===== src/rtl/alu_result_log.sv =====
// Circular history of committed ALU results and status flags, browsable newest-to-oldest.
// Optional build macro ALU_LOG_SATURATE_EN: freeze the log once full instead of overwriting.
module alu_result_log #(
  parameter int N     = 8,
  parameter int DEPTH = 8
) (
  input  logic                     CLK50M,
  input  logic                     RSTb,
  input  logic                     Capture,
  input  logic [N-1:0]             Result,
  input  logic [3:0]               Flags,
  input  logic                     Next,
  input  logic                     Clear,
  output logic [N-1:0]             View,
  output logic [3:0]               ViewFlags,
  output logic [$clog2(DEPTH)-1:0] ViewIdx,
  output logic [$clog2(DEPTH):0]   Count,
  output logic                     Empty,
  output logic                     Full
);

  localparam int AW = $clog2(DEPTH);
  localparam logic [AW:0] DEPTH_C = (AW+1)'(DEPTH);

  logic [N+3:0]  r_mem [DEPTH];
  logic [AW-1:0] r_wp;
  logic [AW:0]   r_count;
  logic [AW-1:0] r_viewIdx;
  logic          r_capPrev;
  logic          r_nextPrev;

  logic          w_capEdge;
  logic          w_nextEdge;
  logic          w_capWrite;
  logic          w_empty;
  logic          w_full;
  logic          w_idxWrap;
  logic [AW-1:0] w_rdAddr;
  logic [N+3:0]  w_rdWord;

  assign w_capEdge  = Capture & ~r_capPrev;
  assign w_nextEdge = Next & ~r_nextPrev;
  assign w_empty    = (r_count == '0);
  assign w_full     = (r_count == DEPTH_C);

`ifdef ALU_LOG_SATURATE_EN
  // A capture edge on a full log is still consumed, so a same-cycle Next is dropped too.
  assign w_capWrite = w_capEdge & ~w_full;
`else
  assign w_capWrite = w_capEdge;
`endif

  // Browsing wraps from the oldest valid entry back to the newest.
  assign w_idxWrap = ((AW+1)'(r_viewIdx) + (AW+1)'(1)) == r_count;

  always_ff @(posedge CLK50M or negedge RSTb) begin
    if (!RSTb) begin
      r_capPrev  <= 1'b1;
      r_nextPrev <= 1'b1;
      r_wp       <= '0;
      r_count    <= '0;
      r_viewIdx  <= '0;
    end else begin
      r_capPrev  <= Capture;
      r_nextPrev <= Next;
      if (Clear) begin
        r_wp      <= '0;
        r_count   <= '0;
        r_viewIdx <= '0;
      end else if (w_capEdge) begin
        if (w_capWrite) begin
          r_wp      <= r_wp + AW'(1);
          r_viewIdx <= '0;
          if (!w_full)
            r_count <= r_count + (AW+1)'(1);
        end
      end else if (w_nextEdge && !w_empty) begin
        r_viewIdx <= w_idxWrap ? '0 : r_viewIdx + AW'(1);
      end
    end
  end

  always_ff @(posedge CLK50M) begin
    if (!Clear && w_capWrite)
      r_mem[r_wp] <= {Flags, Result};
  end

  // Newest entry sits just behind the write pointer; DEPTH is a power of two so wrap is free.
  assign w_rdAddr = r_wp - AW'(1) - r_viewIdx;
  assign w_rdWord = r_mem[w_rdAddr];

  always_comb begin
    View      = '0;
    ViewFlags = '0;
    if (!w_empty) begin
      View      = w_rdWord[N-1:0];
      ViewFlags = w_rdWord[N+3:N];
    end
  end

  assign ViewIdx = r_viewIdx;
  assign Count   = r_count;
  assign Empty   = w_empty;
  assign Full    = w_full;

endmodule

===== config.mk =====
export PLATFORM = ihp-sg13g2
export DESIGN_NAME = alu_result_log
export DESIGN_NICKNAME = d
export VERILOG_FILES = /design/src/rtl/alu_result_log.sv
export SDC_FILE = /design/constraint.sdc
export NUM_CORES = 1
export LEC_CHECK = 0
export ABC_AREA = 0
export CAP_MARGIN = 20
export CELL_PAD_IN_SITES_DETAIL_PLACEMENT = 2
export CELL_PAD_IN_SITES_GLOBAL_PLACEMENT = 2
export CORE_ASPECT_RATIO = 1.75
export CORE_MARGIN = 20
export CORE_UTILIZATION = 45
export CTS_BUF_LIST = sg13g2_buf_16
export DETAILED_ROUTE_END_ITERATION = 10
export DONT_BUFFER_PORTS = 1
export GPL_TIMING_DRIVEN = 0
export PLACE_DENSITY_LB_ADDON = 0.1
export SKIP_LAST_GASP = 1
export SLEW_MARGIN = 20
export SYNTH_ARGS = -nofsm -noshare
export SYNTH_HDL_FRONTEND = slang
export SYNTH_SLANG_ARGS = --single-unit

===== constraint.sdc =====
create_clock -name CLK50M -period 2.69 [get_ports CLK50M]
set_clock_uncertainty 0.15 [all_clocks]
set_input_delay 0.538 -clock CLK50M [delete_from_list [all_inputs] [get_ports CLK50M]]
set_output_delay 0.538 -clock CLK50M [all_outputs]
set_load 0.05 [all_outputs]

==> results.json, run 1 <==
{
  "clkLatencyLatePin_ps": 210,
  "nWellTaps": 0,
  "min_path_cells": 1,
  "ys_seq_area_share_pct": 46.4,
  "routed-via-count": 4806,
  "yosys_warnings": 1,
  "cts_buffer_depth": 2,
  "yosysMostFrequentCell": "mux2_1",
  "hold_buffers": 0,
  "drv_fanout": 1,
  "wl_per_cell_microns": 39.4,
  "syn_area_sq_um": 11400,
  "setup_tns_ps": -50.0,
  "r2r_end": "r_mem[4][10]",
  "finalHoldViolations": 0,
  "p_leak_nw": 773,
  "crit_slowest_cell": "nor4_2",
  "worst_slack_ps": -43.3,
  "min-delay-start": "r_mem[0][11]",
  "power_density_nw_per_um2": 303,
  "die-height_microns": 251,
  "drtIter0Drc": 337,
  "r2r_start": "r_capPrev",
  "overflow": 0,
  "cts_buffers": 17,
  "antenna_found_initial": 0,
  "fillers": 1405,
  "clockRootBuffer": "buf_16",
  "fp.dieArea_sq_um": 40200,
  "port_buffers": 0,
  "p_total_mw": 4.28,
  "synth_top_cell_area_share_pct": 46.4,
  "hold_slack_ps": 168,
  "startpoint_type": "flop",
  "max_freq_ghz": 0.366,
  "crit_chain": "buf_16 -> xor2_1 -> buf_2 -> buf_8 -> buf_16 -> nor2_2 -> a21o_1 -> mux4_1 -> nor4_2",
  "initial_core_util_pct": 45.7,
  "cpMostUsedCell": "buf_16",
  "seq_area_sq_um": 5300,
  "rsz0062_at_grt": "yes",
  "yosys.area.top_type": "dfrbpq_1",
  "syn_inst": 565,
  "clock-sinks": 108,
  "totalWireLength_microns": 29400,
  "status": "finished with violations",
  "critPathMaxStageDelay_ps": 480,
  "cp.arrival_ps": 2050,
  "area_growth_syn_to_layout_pct": 23.5,
  "die_w_microns": 160,
  "ant_nets": 0,
  "r2r_cells": 5,
  "drc_errors": 0,
  "crit_required_ps": 2000,
  "place_congestion": 0.489,
  "multi_input_area_sq_um": 5410,
  "synth.distinct_cells": 31,
  "r2r_slack_ps": 600,
  "yosys-top-cells-count": "mux2_1 (144), nor2_1 (111), dfrbpq_1 (108), nor3_1 (28), buf_1 (27)",
  "core_area_sq_um": 24900,
  "setup_violations": 2,
  "antenna_cells": 0,
  "peakVddDrop_mv": 11.7,
  "top_level_ports": 38,
  "grt_pass1_vias": 5067,
  "crit_type": "flop to output pin",
  "period_needed_ps": 2730,
  "placed_area_sq_um": 12400,
  "grt_pass1_wl_microns": 42100,
  "slew_headroom_pct": 60.7,
  "path_clk_slew_ps": 30,
  "placementRows": 55,
  "nets": 761,
  "critPathCaptureType": "output pin",
  "tightest_slew_ps": 985,
  "grt_max_degree": 17,
  "syn_area_per_cell_sq_um": 20.2,
  "via_per_inst": 6.44,
  "dp.final_hpwl_microns": 21300,
  "final_area_sq_um": 14100,
  "cp_max_fo": 6,
  "crit_path_start": "ViewIdx[1]",
  "whs_endpoint": "r_mem[0][11]",
  "ctsHtreeMaxLevel": 4,
  "synth_flop_cell": "dfrbpq_1",
  "timing.final.crit_share_pct": 102,
  "drt-pass1-iter-count": 4,
  "drv_slew": 0,
  "min_path_type": "flop to flop",
  "ys_ff_latch": 108,
  "drive_above_1_share_pct": 15.5,
  "synthTopCellsByArea": "dfrbpq_1 (46%), mux2_1 (23%), nor2_1 (7.1%)",
  "max_cap_violations": 0,
  "track_usage_pct": 9.83,
  "violations": "fanout limit, setup timing",
  "cts_tree": "built"
}
==> area by class of cell <==
class / count / share of cell area, %
Multi-Input combinational cell: 391 / 38.4
Sequential cell: 108 / 37.6
Timing Repair Buffer: 65 / 7.31
Buffer: 59 / 5.95
Clock buffer: 17 / 5.47
Tie cell: 96 / 4.94
Inverter: 6 / 0.232
Clock inverter: 4 / 0.154
==> what timing repair did <==
item,CTS,global route
pin swaps,17,7
resized for setup,93,16
hold endpoints to repair,0,0
setup endpoints to repair,13,12
setup buffers,18,11
==> state kept, by name (all words and copies together) (netlist names) <==
signal	cells
r_capPrev	1
r_mem	96
r_wp	3
r_nextPrev	1
ViewIdx	3
Count	4
==> metrics by stage <==
step | cells | util [%] | setup WS, ps
global placement | 660 | 48.5 | 1.51
finish | 746 | 56.5 | -43.3
detailed placement | 699 | 49.6 | -707
floorplan | 660 | - | 335
CTS | 738 | 55.7 | -17.3
global route | 746 | 56.5 | -125
==> cells in the final DEF, fill, tap and decap left out, drive strengths merged <==
cell    netlist  final
a21o         24     24
a21oi         4      4
a221oi        1      1
and2          1      1
and4          2      2
buf          59    141
dfrbpq      108    108
inv           6     10
mux2        146    146
mux4         12     12
nand2         7      7
nand2b        5      5
nand3         4      4
nand3b        2      2
nand4         2      2
nor2        112    112
nor2b         4      4
nor3         28     28
nor4         18     18
o21ai         5      5
or2           1      1
or3           1      1
tiehi         1     96
xnor2         5      5
xor2          7      7
==> routing by layer <==
metal | track usage, % | vias to the layer above | wire length (microns)
Metal5 | 0 | - | 0
Metal1 | - | 2333 | -
Metal3 | 12.3 | 154 | 10300
Metal2 | 28.5 | 2319 | 17100
Metal4 | 0.766 | 0 | 1930
==> cell families after synthesis <==
family                 synth area share [%]
buffers and inverters                  6.52
multiplexers                           27.3
XOR/XNOR                               1.53
other                                0.0636
AND/OR/NAND/NOR                        14.8
AO/OA/AOI/OAI                          3.51
flip-flops                             46.4
==> worst max-delay path, delay by kind of cell, from the launching register on <==
family | cells | cell delay [ps]
and+or+nand+nor | 2 | 500
buffers and inverters | 4 | 450
DFF | 1 | 280
muxes | 1 | 280
xor gates and xnor gates | 1 | 170
AOI/OAI and AO/OA | 1 | 150
==> where the power goes <==
| group | total, mW | internal, mW | switching [mW] |
|---|---|---|---|
| clock network | 1.39 | 0.917 | 0.476 |
| logic | 0.482 | 0.257 | 0.225 |
| registers | 2.40 | 2.34 | 0.0564 |
| total | 4.28 | 3.52 | 0.758 |
==> worst max path at each step <==
stage | to | slack [ps] | cells after the start
floorplan | ViewFlags[1] | 340 | 7
global placement | View[1] | 2 | 7
detailed placement | View[1] | -710 | 10
CTS | View[1] | -20 | 10
global route | View[1] | -120 | 9
finish | View[1] | -40 | 9
No activity file was read; power rests on OpenSTA's default activity.
==> run 2, diff against run 1 <==
==> constraint.sdc (replaced) <==
create_clock -name CLK50M -period 3.4 [get_ports CLK50M]
set_clock_uncertainty 0.15 [all_clocks]
set_input_delay 0.68 -clock CLK50M [delete_from_list [all_inputs] [get_ports CLK50M]]
set_output_delay 0.68 -clock CLK50M [all_outputs]
set_load 0.05 [all_outputs]
==> run 2 against run 1 <==
  * The run ends with fanout limit unresolved
  * Sequential power decreased by 21%
  * Sequential share of layout area increased by 2.4 points
  * Global-route usage decreased by 0.45 points
  * Routed wire length decreased by 6.8%
  * Clock power decreased by 21%
  * Non-clock buffer count decreased by 23
  * Count of clock-buffer cells in the layout unchanged
==> results.json, run 2 (same netlist as run 1, synthesis figures left out) <==
{
  "status": "finished with violations",
  "violations": "fanout limit",
  "setup_violations": 0,
  "final_common_cell": "mux2_1",
  "grt_max_degree": 17,
  "largest_reg_flops": 96,
  "final_area_sq_um": 13200,
  "clockRootBuffer": "buf_16",
  "ant_nets": 0,
  "via_per_inst": 6.41,
  "r2r_cells": 10,
  "timing.final.crit_share_pct": 94.8,
  "power_density_nw_per_um2": 251,
  "nWellTaps": 0,
  "top_level_ports": 38,
  "wl_per_cell_microns": 37.9,
  "track_usage_pct": 9.38,
  "p_total_mw": 3.32,
  "slew_headroom_pct": 60.8,
  "area_growth_syn_to_layout_pct": 15.9,
  "placed_area_sq_um": 12400,
  "initial_core_util_pct": 45.7,
  "cp.arrival_ps": 2390,
  "drt-pass1-iter-count": 5,
  "rsz0062_at_grt": "no",
  "min_path_cells": 1,
  "crit_type": "flop to output pin",
  "finalHoldViolations": 0,
  "overflow": 0,
  "setup_tns_ps": 0,
  "drive_above_1_share_pct": 10.5,
  "cts_tree": "built",
  "grt_pass1_vias": 4905,
  "die-height_microns": 251,
  "grt_pass1_wl_microns": 40400,
  "tightest_slew_ps": 984,
  "drc_errors": 0,
  "final_cell_mix": "mux2_1 (144), nor2_1 (111), dfrbpq_1 (106)",
  "port_buffers": 0,
  "multi_input_area_sq_um": 5370,
  "max_cap_violations": 0,
  "antenna_found_initial": 0,
  "path_clk_slew_ps": 30,
  "p_leak_nw": 799,
  "peakVddDrop_mv": 9.14,
  "die_w_microns": 160,
  "min_path_type": "flop to flop",
  "drv_fanout": 1,
  "cts_buffer_depth": 2,
  "regMostFlops": "r_mem",
  "dp.final_hpwl_microns": 21300,
  "period_needed_ps": 3220,
  "antenna_cells": 0,
  "clock-sinks": 108,
  "startpoint_type": "flop",
  "seq_area_sq_um": 5290,
  "dp_cells": 699,
  "core_area_sq_um": 24900,
  "max_freq_ghz": 0.310,
  "nets": 738,
  "r2r_slack_ps": 1270,
  "drtIter0Drc": 283,
  "critPathCaptureType": "output pin",
  "hold_slack_ps": 167,
  "ctsHtreeMaxLevel": 4,
  "fp.dieArea_sq_um": 40200,
  "routed-via-count": 4638,
  "cp_max_fo": 8,
  "crit_required_ps": 2570,
  "drv_slew": 0,
  "fillers": 1467,
  "totalWireLength_microns": 27400,
  "placementRows": 55,
  "fin_cells": 723,
  "cts_buffers": 17,
  "place_congestion": 0.489,
  "clkLatencyLatePin_ps": 210
}
## run 2: cell types whose count changed in the layout (fill, tap and decap cells not counted), sizes merged
cell,delta
buf,-23
## run 2: area by class of cell
class | count | area share, %
plain buffers | 59 | 5.38
clock buffers | 17 | 5.83
clock inverters | 4 | 0.165
inverters | 6 | 0.247
multi-input cells | 391 | 40.6
flip-flops and latches | 108 | 40.0
tie cells | 96 | 5.27
repair buffers | 42 | 2.51
## run 2: worst paths after layout
| kind | to | start |
|---|---|---|
| setup reg to reg | ViewIdx[2] | ViewIdx[0] |
| setup / recovery | View[5] | ViewIdx[1] |
| hold / removal | r_mem[0][9] | r_mem[0][9] |
| hold reg to reg | r_mem[0][9] | r_mem[0][9] |
| min in group asynchronous | Count[0] | RSTb |
| max in group asynchronous | ViewIdx[1] | RSTb |
## run 2: stage by stage
stage,util [%],worst slack (ps)
final,53.0,178
after CTS,53.0,-0.965
after global placement,48.5,570
after global routing,53.0,13.2
after detailed placement,49.6,-139
after floorplan,-,903
## run 2: metal layers
layer,track usage [%],up-vias,wire length [microns]
Metal5,0,-,24
Metal4,0.606,4,1170
Metal3,11.8,120,9810
Metal2,27.2,2231,16400
Metal1,-,2283,-
## run 2: what timing repair did
action | in CTS | in global routing
gates resized for setup | 6 | 6
hold buffers | 0 | 0
setup buffers | 3 | 0
endpoints found under the hold margin | 0 | 0
pin swaps | 4 | 7
endpoints found under the setup margin | 12 | 10
## run 2: worst max-delay path, stage by stage (launching register included)
cell	delay, ps
dfrbpq_2	280
buf_16	120
buf_1	180
xor2_1	200
buf_1	180
mux2_2	160
buf_8	100
buf_16	70
buf_1	200
nor2_1	90
mux2_1	140
nor4_2	450
## run 2: report_power, final
| group | switching, mW | internal (mW) |
|---|---|---|
| registers | 0.0416 | 1.85 |
| logic | 0.162 | 0.154 |
| clock network | 0.377 | 0.725 |
| total | 0.580 | 2.73 |
==> run 3, diff against run 2 <==
--- a/config.mk
+++ b/config.mk
@@ -11,12 +11,12 @@
 export CELL_PAD_IN_SITES_GLOBAL_PLACEMENT = 2
 export CORE_ASPECT_RATIO = 1.75
 export CORE_MARGIN = 20
-export CORE_UTILIZATION = 45
+export CORE_UTILIZATION = 49
 export CTS_BUF_LIST = sg13g2_buf_16
 export DETAILED_ROUTE_END_ITERATION = 10
 export DONT_BUFFER_PORTS = 1
 export GPL_TIMING_DRIVEN = 0
-export PLACE_DENSITY_LB_ADDON = 0.1
+export PLACE_DENSITY_LB_ADDON = 0.3
 export SKIP_LAST_GASP = 1
 export SLEW_MARGIN = 20
 export SYNTH_ARGS = -nofsm -noshare
==> run 3 against run 2 <==
  * The flow still finishes with violations (fanout limit)
  * Critical path depth did not move
  * Critical endpoint is now View[6]
  * Global-route usage up 1.2 points
  * Cell count is 0.14% higher
  * Sequential share of layout area fell by 0.077 points
  * Fmax increased by 0.28%
  * Die area shrank 6.5%
==> results.json, run 3 (same netlist as run 1, synthesis figures left out) <==
{
  "status": "finished with violations",
  "violations": "fanout limit",
  "period_needed_ps": 3210,
  "peakVddDrop_mv": 4.48,
  "pwr-share-seq_pct": 57.0,
  "drt-pass1-iter-count": 4,
  "setup_violations": 0,
  "max_cap_violations": 0,
  "startpoint_type": "flop",
  "ctsHtreeMaxLevel": 4,
  "worst_slack_ps": 187,
  "overflow": 0,
  "dp_cells": 699,
  "nWellTaps": 0,
  "hold_slack_ps": 170,
  "placementRows": 52,
  "p_leak_nw": 652,
  "final_cell_mix": "mux2_1 (144), nor2_1 (111), dfrbpq_1 (106)",
  "clkLatencyLatePin_ps": 210,
  "ant_nets": 0,
  "routed-via-count": 4833,
  "antenna_cells": 0,
  "totalWireLength_microns": 28600,
  "die-height_microns": 242,
  "p_sw_share_pct": 17.8,
  "drive_above_1_share_pct": 11.0,
  "timing.critical_path.buf_inv": 6,
  "dp.final_hpwl_microns": 21400,
  "fp.dieArea_sq_um": 37600,
  "critPathTopFamily": "buffers and inverters",
  "grtUsagemetal2_pct": 30.3,
  "fin_cells": 724,
  "critPathCaptureType": "output pin",
  "area_growth_syn_to_layout_pct": 16.2,
  "wl_metal4_microns": 1870,
  "path_clk_slew_ps": 30,
  "grt_max_degree": 17,
  "placed_area_sq_um": 12400,
  "tightest_slew_ps": 986,
  "busiest_layer": "Metal2",
  "nets": 739,
  "min_path_type": "flop to flop",
  "via_per_inst": 6.68,
  "intPower_mw": 2.74,
  "initial_core_util_pct": 50.6,
  "finalHoldViolations": 0,
  "die_w_microns": 155,
  "hold_buffers": 0,
  "multi_input_area_sq_um": 5370,
  "antenna_found_initial": 0,
  "grt_pass1_vias": 5066,
  "pre_cts_ws_ps": -78.0,
  "final_common_cell": "mux2_1",
  "fillers": 1284,
  "clockRootBuffer": "buf_16",
  "metal3_length_microns": 10200,
  "final_area_sq_um": 13300,
  "top_level_ports": 38,
  "switching_power_mw": 0.591,
  "crit_type": "flop to output pin",
  "port_buffers": 0,
  "wl_metal2_microns": 16500,
  "timing.final.crit_share_pct": 94.5,
  "crit_slowest_cell": "nor4_2",
  "drv_slew": 0,
  "grt_pass1_wl_microns": 41900,
  "drv_fanout": 1,
  "regMostFlops": "r_mem",
  "cts_tree": "built",
  "cts_buffers": 17,
  "seq_area_sq_um": 5290,
  "crit_required_ps": 2570,
  "wl_per_cell_microns": 39.5,
  "setup_tns_ps": 0,
  "gr-usage-metal4_pct": 1.20,
  "drc_errors": 0,
  "combPwrFrac_pct": 9.8,
  "cp_max_fo": 8,
  "power_density_nw_per_um2": 251,
  "clock-sinks": 108,
  "slew_headroom_pct": 60.7,
  "track_usage_pct": 10.6,
  "core_area_sq_um": 22500,
  "grt.metal3_usage_pct": 13.0,
  "critPathMaxStageDelay_ps": 450,
  "cts_buffer_depth": 2,
  "max_freq_ghz": 0.311,
  "crit_chain": "buf_16 -> buf_1 -> xor2_1 -> buf_1 -> mux2_2 -> buf_8 -> buf_16 -> buf_2 -> nor2_1 -> mux2_1 -> nor4_2",
  "place_congestion": 0.493,
  "cp.arrival_ps": 2380,
  "drtIter0Drc": 315,
  "clkPwrFrac_pct": 33.2,
  "largest_reg_flops": 96
}
==> run 3: changes by cell type in the layout (fill, tap and decap cells not counted), sizes merged <==
cell  change
buf       +1
==> run 3: final timing paths <==
path                         startpoint      endpoint  slack (ps)  cells past startpoint
min in group asynchronous          RSTb    ViewIdx[2]         400                      0
max                          ViewIdx[1]       View[6]         190                     11
min                        r_mem[1][11]  r_mem[1][11]         170                      1
max in group asynchronous          RSTb      Count[3]        2670                      0
min reg2reg                r_mem[1][11]  r_mem[1][11]         170                      1
max reg2reg                  ViewIdx[0]    ViewIdx[2]        1260                     10
==> run 3: final cells by class <==
class	count	share of cell area (%)
plain buffers	59	5.37
clock inverters	4	0.164
repair buffers	43	2.70
clock buffers	17	5.82
flip-flops and latches	108	39.9
inverters	6	0.246
multi-input cells	391	40.5
tie cells	96	5.26
==> run 3: power by group through the flow <==
stage          sequential, mW  clock (mW)  combinational [mW]
2_1_floorplan            1.89           0               0.236
3_3_place_gp             1.90           0               0.285
5_1_grt                  1.90        1.16               0.349
6_report                 1.90        1.10               0.325
3_5_place_dp             1.91           0               0.309
4_1_cts                  1.90        1.11               0.316
==> run 3: worst reg2reg max path, stage delays in order (launching register included) <==
cell and delay [ps]:
dfrbpq_2 260, buf_2 130, buf_2 130, buf_2 150, buf_1 280, buf_1 220, buf_1 220, nand2_1 140
nor4_1 180, o21ai_1 90, nand3_1 60
==> run 3: timing repair <==
item / CTS / global route
hold endpoints to repair: 0 / 0
pin swaps: 10 / 7
setup buffers: 1 / 3
resized for setup: 6 / 12
endpoints found under the setup margin: 12 / 10
==> run 3: stage by stage <==
stage | utilization, % | total power, mW
floorplan | - | 2.13
global placement | 53.7 | 2.19
detailed placement | 54.9 | 2.22
CTS | 58.5 | 3.33
global route | 58.8 | 3.41
finish | 58.8 | 3.33
==> run 3: per-layer routing <==
| metal | part of all wire (%) | vias up |
|---|---|---|
| Metal1 | - | 2282 |
| Metal2 | 58 | 2368 |
| Metal3 | 36 | 183 |
| Metal4 | 6.5 | 0 |
| Metal5 | 0 | - |
